`config.mk`:
```
export PLATFORM = ihp-sg13g2
export DESIGN_NAME = param_cipher_pipe
export DESIGN_NICKNAME = d
export VERILOG_FILES = /design/src/rtl/cipher_pkg.sv /design/src/rtl/cipher_pipe_stage.sv /design/src/rtl/param_cipher_pipe.sv
export SDC_FILE = /design/constraint.sdc
export NUM_CORES = 1
export LEC_CHECK = 0
export CORE_ASPECT_RATIO = 0.8
export CORE_MARGIN = 20
export CORE_UTILIZATION = 55
export CTS_CLUSTER_SIZE = 8
export DETAILED_ROUTE_END_ITERATION = 8
export DONT_BUFFER_PORTS = 1
export GPL_ROUTABILITY_DRIVEN = 1
export GPL_TIMING_DRIVEN = 0
export PLACE_DENSITY_LB_ADDON = 0.15
export SYNTH_ARGS = -nofsm -noshare
export SYNTH_HDL_FRONTEND = slang
export SYNTH_SLANG_ARGS = --single-unit
```
`constraint.sdc`:
```
create_clock -name clk -period 3.4 [get_ports clk]
set_clock_uncertainty 0.05 [all_clocks]
set_input_delay 0.68 -clock clk [delete_from_list [all_inputs] [get_ports clk]]
set_output_delay 0.68 -clock clk [all_outputs]
set_load 0.005 [all_outputs]
```
`src/rtl/cipher_pkg.sv`:
```
// Shared mode encoding and width-generic bit transforms for the cipher pipe.
package cipher_pkg;

  typedef enum logic {
    MODE_ENC = 1'b0,
    MODE_DEC = 1'b1
  } mode_e;

  // Widest data path the transforms support; callers pass their real width.
  localparam int unsigned MAX_W = 64;

  typedef logic [MAX_W-1:0] word_t;

  // Ones in the low w bits.
  function automatic word_t width_mask(input int unsigned w);
    return (word_t'(1) << w) - word_t'(1);
  endfunction

  // Rotate the low w bits right by s (s < w).
  function automatic word_t rotr(input word_t x, input int unsigned w, input int unsigned s);
    word_t xm;
    xm = x & width_mask(w);
    return ((xm >> s) | (xm << (w - s))) & width_mask(w);
  endfunction

  // Rotate the low w bits left by s (s < w).
  function automatic word_t rotl(input word_t x, input int unsigned w, input int unsigned s);
    word_t xm;
    xm = x & width_mask(w);
    return ((xm << s) | (xm >> (w - s))) & width_mask(w);
  endfunction

  // Bit i becomes x[i] ^ x[i-1]; bit 0 passes through.
  function automatic word_t gray_fwd(input word_t x, input int unsigned w);
    word_t xm;
    xm = x & width_mask(w);
    return (xm ^ (xm << 1)) & width_mask(w);
  endfunction

  // Prefix XOR from the LSB upward, the inverse of gray_fwd.
  function automatic word_t gray_inv(input word_t x, input int unsigned w);
    word_t r;
    r = x & width_mask(w);
    for (int unsigned k = 1; k < MAX_W; k = k << 1) begin
      r = r ^ (r << k);
    end
    return r & width_mask(w);
  endfunction

endpackage

```
`src/rtl/cipher_pipe_stage.sv`:
```
// One valid/ready register slice carrying a data word and its mode bit.
module cipher_pipe_stage #(
  parameter int unsigned W = 8
) (
  input  logic         clk,
  input  logic         rst_n,
  input  logic         up_valid,
  input  logic [W-1:0] up_data,
  input  logic         up_mode,
  output logic         up_ready_c,
  output logic         dn_valid,
  output logic [W-1:0] dn_data,
  output logic         dn_mode,
  input  logic         dn_ready
);

  logic         valid_q, valid_d;
  logic [W-1:0] data_q, data_d;
  logic         mode_q, mode_d;

  // Slot is free when empty or when its current beat leaves this cycle.
  assign up_ready_c = !valid_q || dn_ready;

  // Load a new beat (or a bubble) whenever the slot frees up.
  always_comb begin
    valid_d = valid_q;
    data_d  = data_q;
    mode_d  = mode_q;
    if (up_ready_c) begin
      valid_d = up_valid;
      if (up_valid) begin
        data_d = up_data;
        mode_d = up_mode;
      end
    end
  end

  // Slice registers.
  always_ff @(posedge clk or negedge rst_n) begin
    if (!rst_n) begin
      valid_q <= 1'b0;
      data_q  <= '0;
      mode_q  <= 1'b0;
    end else begin
      valid_q <= valid_d;
      data_q  <= data_d;
      mode_q  <= mode_d;
    end
  end

  assign dn_valid = valid_q;
  assign dn_data  = data_q;
  assign dn_mode  = mode_q;

endmodule

```
`src/rtl/param_cipher_pipe.sv`:
```
// Three-stage rotate/gray/invert cipher with per-beat encrypt/decrypt mode.
module param_cipher_pipe
  import cipher_pkg::*;
#(
  parameter int unsigned WIDTH = 8,
  parameter int unsigned SHIFT = 1
) (
  input  logic             clk,
  input  logic             rst_n,
  input  logic             in_valid,
  output logic             in_ready,
  input  logic [WIDTH-1:0] in_data,
  input  logic             in_mode,
  output logic             out_valid,
  input  logic             out_ready,
  output logic [WIDTH-1:0] out_data,
  output logic             out_mode,
  output logic [15:0]      out_count
);

  logic             s1_valid, s1_mode, s2_valid, s2_mode;
  logic [WIDTH-1:0] s1_data, s2_data;
  logic             s2_ready_c, s3_ready_c;
  logic [WIDTH-1:0] s1_in, s2_in, s3_in;
  word_t            in_w, s1_w, s2_w;
  logic [15:0]      count_q, count_d;

  // Per-stage transform; each stage picks its half of the cipher from the beat's own mode.
  always_comb begin
    in_w  = word_t'(in_data);
    s1_w  = word_t'(s1_data);
    s2_w  = word_t'(s2_data);
    s1_in = (in_mode == MODE_DEC) ? WIDTH'(~in_w)                : WIDTH'(rotr(in_w, WIDTH, SHIFT));
    s2_in = (s1_mode == MODE_DEC) ? WIDTH'(gray_inv(s1_w, WIDTH)) : WIDTH'(gray_fwd(s1_w, WIDTH));
    s3_in = (s2_mode == MODE_DEC) ? WIDTH'(rotl(s2_w, WIDTH, SHIFT)) : WIDTH'(~s2_w);
  end

  cipher_pipe_stage #(.W(WIDTH)) u_s1 (
    .clk        (clk),
    .rst_n      (rst_n),
    .up_valid   (in_valid),
    .up_data    (s1_in),
    .up_mode    (in_mode),
    .up_ready_c (in_ready),
    .dn_valid   (s1_valid),
    .dn_data    (s1_data),
    .dn_mode    (s1_mode),
    .dn_ready   (s2_ready_c)
  );

  cipher_pipe_stage #(.W(WIDTH)) u_s2 (
    .clk        (clk),
    .rst_n      (rst_n),
    .up_valid   (s1_valid),
    .up_data    (s2_in),
    .up_mode    (s1_mode),
    .up_ready_c (s2_ready_c),
    .dn_valid   (s2_valid),
    .dn_data    (s2_data),
    .dn_mode    (s2_mode),
    .dn_ready   (s3_ready_c)
  );

  cipher_pipe_stage #(.W(WIDTH)) u_s3 (
    .clk        (clk),
    .rst_n      (rst_n),
    .up_valid   (s2_valid),
    .up_data    (s3_in),
    .up_mode    (s2_mode),
    .up_ready_c (s3_ready_c),
    .dn_valid   (out_valid),
    .dn_data    (out_data),
    .dn_mode    (out_mode),
    .dn_ready   (out_ready)
  );

  // Count completed output transfers; wraps naturally at 16 bits.
  always_comb begin
    count_d = count_q;
    if (out_valid && out_ready) begin
      count_d = count_q + 16'd1;
    end
  end

  // Transfer counter register.
  always_ff @(posedge clk or negedge rst_n) begin
    if (!rst_n) begin
      count_q <= 16'd0;
    end else begin
      count_q <= count_d;
    end
  end

  assign out_count = count_q;

endmodule

```
==> flow_summary_export.csv, run 1 <==
group,metric,value,unit
cts,htree_levels,3,
critical_path,path_cells,"nor2b_1 -> nand3_1",
drt,via_per_inst,6.21,
critical_path,crit_type,"primary input to primary output",
place,placed_cells,224,
floorplan,die_area,15500,sq um
timing,fin_crit,1.69,ns
critical_path,slowest_stage,"nand3_1",
timing,final-hold-violation-count,0,
global_route,grt_usage,5.34,%
pwr,p_leak,186,nW
critical_path,max_stage_delay,0.20,ns
cts,cts_buffer_depth,2,
synthesis,syn_area_per_cell,17.9,sq um
pwr,p_per_area,345,nW/um^2
place,place.gp.congestion,0.516,
critical_path,crit_family,"simple AND/OR/NAND/NOR gates",
synthesis,synth_warnings,1,
drt,drt_iter0_markers,68,
critical_path,reg2reg_slack,1.93,ns
floorplan,die_h,115,um
cts,cts_buffers,9,
floorplan,num_rows,19,
timing,hold_slack,0.249,ns
cells_and_area,area_delta_synth_final,4.73,%
synthesis,yosysUniqueCellTypes,20,
drt,route.vias.total,1459,
critical_path,cp_num_buf_inv,0,
hold_path,hold_path.class,"flop to flop",
critical_path,cp.arrival,0.96,ns
timing,fin_crit_sh,49.7,%
place,place_hpwl,4450,um
drt,wl_per_cell,24.3,um
global_route,grt_pass1_wl,9190,um
cts,clkSinkCount,46,
cts,clock_latency,0.23,ns
synthesis,synth_area_leader_cell,"dfrbpq_1",
timing,drv_fanout,0,
timing,maxSlewViolCount,0,
synthesis,synth_area_leaders,"dfrbpq_1, nand2_1, xnor2_1",
global_route,grt_pass1_vias,1502,
global_route,grt_max_degree,47,
cts,cts.reportedPaths.clkPinSlew,0.04,ns
outcome,status,"completed",
timing,tns,0,ns
hold_path,hold_path_end,"u_s3.dn_data[4]",
critical_path,crit_fanout,5,
floorplan,die_x,134,um
floorplan,tap_cells,0,
cells_and_area,antenna_cells,0,
global_route,overflow,0,
cells_and_area,post-route-util,60.6,%
floorplan,core_area,6760,sq um
cts,cts_root_buf,"buf_4",
pwr,vdd_ir_drop_max,0.00357,V
timing,relSlewSlack,84.5,%
drt,routed_wl,5700,um
cells_and_area,drive_gt1_share,4.68,%
hold_path,holdPathStages,2,
pwr,total_power,1.41,mW
cells_and_area,instances_no_fill,235,
cts,cts_tree,"built",
job,drv_cap,0,
synthesis,synth-seq-area-share,57.6,%
floorplan,initial_core_util,57.9,%
critical_path,rr_endpoint,"out_count[11]",
cells_and_area,final_cell_mix,"nand2_1, dfrbpq_1, o21ai_1",
drt,drc,0,
place,portBuffers,0,
critical_path,crit_path_end_kind,"primary output",
synthesis,netlist.area_leader.share,57.6,%
critical_path,reg2reg_depth,5,
hold_path,min_from,"u_s3.dn_data[4]",
global_route,grt_antenna_before_repair,0,
synthesis,syn_nets,231,
synthesis,synth_area,3910,sq um
drt,drtAntennaViolNets,0,
critical_path,rr_startpoint,"u_s3.dn_valid",
critical_path,critical_path.startpoint,"out_ready",
cts,cts_resized,0,
synthesis,ys_ff_latch,46,
cells_and_area,fin_nets,248,
drt,firstDrtPassIters,4,
cts,cts_setup_buffers,0,
floorplan,io_pins,40,
timing,finalSetupViolations,0,
timing,worstMarginPinSlew,0.388,ns
timing,rsz0062_at_grt,"no",
critical_path,worst-endpoint-required,2.67,ns
timing,fmax,0.592,GHz
cts,hold_buffers,0,
critical_path,startpoint_type,"primary input",
synthesis,netlist_instances,218,
-- worst max path at each step --
stage,to,slack [ns],cells past startpoint
floorplan,out_count[11],1.71,5
global placement,out_count[15],1.56,5
detailed placement,out_count[15],1.51,5
CTS,in_ready,1.68,2
global route,in_ready,1.65,2
finish,in_ready,1.71,2
-- sequential cells by signal, indices dropped and copies added (netlist names) --
signal and count:
u_s3.dn_mode 1, u_s3.dn_valid 1, out_count 16, u_s2.dn_data 8, u_s2.dn_valid 1, u_s2.dn_mode 1
u_s1.dn_valid 1, u_s3.dn_data 8, u_s1.dn_data 8, u_s1.dn_mode 1
-- metal layers --
layer	wire, um	track usage [%]	part of all wire (%)	vias up
Metal1	-	-	-	790
Metal2	2990	12.9	52	647
Metal3	2630	8.85	46	20
Metal4	77	0	1.4	2
Metal5	10	0	0.18	-
-- kinds of logic (layout without fill, tap and decap cells) --
family | after synthesis | in the layout | synth area share (%)
and+or+nand+nor | 82 | 82 | 17.0
DFF | 46 | 46 | 57.6
AOI/OAI and AO/OA | 42 | 42 | 9.84
xor gates and xnor gates | 31 | 31 | 11.5
buffers and inverters | 13 | 30 | 2.13
muxes | 4 | 4 | 1.86
-- power breakdown --
group / switching [mW] / internal, mW / total (mW)
Sequential: 0.0799 / 0.920 / 1.00
Combinational: 0.103 / 0.0990 / 0.202
Clock: 0.111 / 0.0989 / 0.211
-- layout make-up --
cell class,count,area [sq um]
plain buffers,7,50.8
clock buffers,9,131
clock inverters,2,10.9
fillers,349,2660
inverters,6,32.7
multi-input cells,159,1570
flip-flops and latches,46,2250
repair buffers,6,43.5
-- stage by stage --
stage | setup slack [ns] | cell area (sq um)
global placement | 1.56 | 3910
floorplan | 1.71 | 3910
global route | 1.65 | 4100
finish | 1.71 | 4100
CTS | 1.68 | 4100
detailed placement | 1.51 | 3950
-- cells in the mapped netlist --
cell / count
nand4_1: 1
nor2_1: 14
a21o_1: 1
buf_1: 7
xnor2_1: 21
nand3_1: 6
xor2_1: 10
or3_1: 4
inv_1: 6
nand2_1: 46
nand2b_1: 4
nor3_2: 1
nor2b_1: 1
dfrbpq_1: 46
mux2_1: 4
o21ai_1: 31
and4_2: 1
nor3_1: 1
a21oi_1: 10
and2_1: 3
Power figures use the tool's default switching activity.
==> run 2: changes to the inputs <==
==> constraint.sdc (replaced) <==
create_clock -name clk -period 1.5 [get_ports clk]
set_clock_uncertainty 0.05 [all_clocks]
set_input_delay 0.3 -clock clk [delete_from_list [all_inputs] [get_ports clk]]
set_output_delay 0.3 -clock clk [all_outputs]
set_load 0.005 [all_outputs]
==> flow_summary_export.csv, run 2 (same netlist as run 1, synthesis figures left out) <==
group,metric,value,unit
critical_path,reg2reg_slack,0.19,ns
floorplan,num_rows,19,
floorplan,tap_cells,0,
drt,drc,0,
critical_path,cp.arrival,1.35,ns
cts,cts_tree,"built",
timing,finalSetupViolations,0,
pwr,p_leak,184,nW
cells_and_area,final_cell_mix,"dfrbpq_1, nand2_1, o21ai_1",
critical_path,crit_type,"flop to flop",
drt,wl_metal2,2960,um
timing,final-hold-violation-count,0,
critical_path,path_cells,"nor2b_1 -> nand3_1 -> nand2_2 -> buf_1 -> buf_1 -> nand2_1 -> o21ai_1",
critical_path,rr_endpoint,"u_s1.dn_data[5]",
critical_path,worst-endpoint-required,1.54,ns
timing,maxSlewViolCount,0,
global_route,overflow,0,
place,portBuffers,0,
cts,clock_latency,0.23,ns
timing,fin_crit_sh,87.1,%
drt,drt_iter0_markers,59,
floorplan,die_area,15500,sq um
hold_path,holdPathStages,1,
global_route,grt_pass1_wl,9190,um
hold_path,min_from,"in_valid",
drt,drtAntennaViolNets,0,
place,place.gp.congestion,0.516,
pwr,p_per_area,775,nW/um^2
cells_and_area,nFillCells,343,
hold_path,hold_path.class,"primary input to flop",
drt,wl_metal4,101,um
cells_and_area,final_cell_area,4140,sq um
timing,relSlewSlack,90.2,%
cts,cts_root_buf,"buf_4",
cts,htree_levels,3,
place,place_hpwl,4450,um
cells_and_area,area_delta_synth_final,5.75,%
critical_path,critical_path.startpoint,"u_s3.dn_valid",
hold_path,hold_path_end,"u_s1.dn_valid",
cells_and_area,largest_reg_flops,16,
floorplan,core_area,6760,sq um
critical_path,slowest_stage,"dfrbpq_1",
floorplan,initial_core_util,57.9,%
cells_and_area,multi_input_area,1580,sq um
critical_path,crit_path_end_kind,"flop",
cells_and_area,fin_nets,252,
critical_path,startpoint_type,"flop",
global_route,grt_max_degree,47,
global_route,grt_antenna_before_repair,0,
drt,route.vias.total,1476,
cts,cts.reportedPaths.clkPinSlew,0.05,ns
timing,drv_fanout,0,
critical_path,rr_startpoint,"u_s3.dn_valid",
timing,setup_ws,0.194,ns
global_route,grt_usage,5.34,%
place,dp_slack,-0.0109,ns
place,place_area,3950,sq um
floorplan,io_pins,40,
timing,fin_crit,1.31,ns
pwr,total_power,3.21,mW
critical_path,max_stage_delay,0.25,ns
critical_path,reg2reg_depth,7,
cts,clkSinkCount,46,
drt,routed_wl,5720,um
cells_and_area,ff_latch_area,2250,sq um
cts,hold_buffers,0,
timing,rsz0062_at_grt,"no",
drt,via_per_inst,6.18,
cells_and_area,drive_gt1_share,5.44,%
cells_and_area,final_common_cell,"dfrbpq_1",
drt,wl_per_cell,23.9,um
cts,cts_buffers,9,
floorplan,die_x,134,um
timing,fmax,0.766,GHz
floorplan,die_h,115,um
drt,dr_wl_metal3,2660,um
timing,worstMarginPinSlew,0.245,ns
drt,highest_layer,"Metal4",
drt,firstDrtPassIters,4,
critical_path,cp_common_cell,"buf_1",
pwr,vdd_ir_drop_max,0.00810,V
global_route,grt_pass1_vias,1502,
cells_and_area,antenna_cells,0,
outcome,status,"completed",
cts,cts_buffer_depth,2,
job,drv_cap,0,
critical_path,crit_fanout,8,
-- run 2: power breakdown --
group	switching (mW)	internal [mW]	total, mW
logic	0.235	0.226	0.461
registers	0.181	2.09	2.27
clock network	0.254	0.224	0.478
total	0.670	2.54	3.21
-- run 2: layer usage --
metal   global-route usage, %  vias up
Metal5                      0        -
Metal4                      0        0
Metal3                   8.85       24
Metal2                   12.9      656
Metal1                      -      796
-- run 2: how the worst max path moves through the flow --
stage	endpoint	slack, ns
after floorplan	out_count[11]	0.19
after global placement	out_count[15]	0.04
after detailed placement	out_count[15]	-0.01
after CTS	out_count[11]	0.01
after global routing	u_s1.dn_data[5]	0.08
final	u_s1.dn_data[5]	0.19
-- run 2: final cells by class --
| cell class | instances | area share, % |
|---|---|---|
| Clock buffer | 9 | 3.16 |
| Inverter | 6 | 0.790 |
| Timing Repair Buffer | 10 | 1.93 |
| Sequential cell | 46 | 54.5 |
| Clock inverter | 2 | 0.263 |
| Multi-Input combinational cell | 159 | 38.1 |
| Buffer | 7 | 1.23 |
-- run 2: timing repair --
action	CTS	global route
gates resized for setup	0	1
endpoints found under the setup margin	0	10
setup buffers	0	4
-- run 2: stage by stage --
| stage | util, % | setup TNS [ns] | std cells | hold slack (ns) |
|---|---|---|---|---|
| global placement | 57.9 | 0 | 218 | 0.238 |
| floorplan | - | 0 | 218 | 0.218 |
| CTS | 60.6 | 0 | 235 | 0.102 |
| detailed placement | 58.5 | -0.0109 | 224 | 0.241 |
| global route | 61.2 | 0 | 239 | 0.0907 |
| finish | 61.2 | 0 | 239 | 0.111 |
-- run 2: critical path, delay by kind of cell (launching register included) --
kind	cells	cell delay, ns
AO/OA/AOI/OAI	1	0.06
AND/OR/NAND/NOR	4	0.56
flip-flops	1	0.25
buffers and inverters	2	0.26
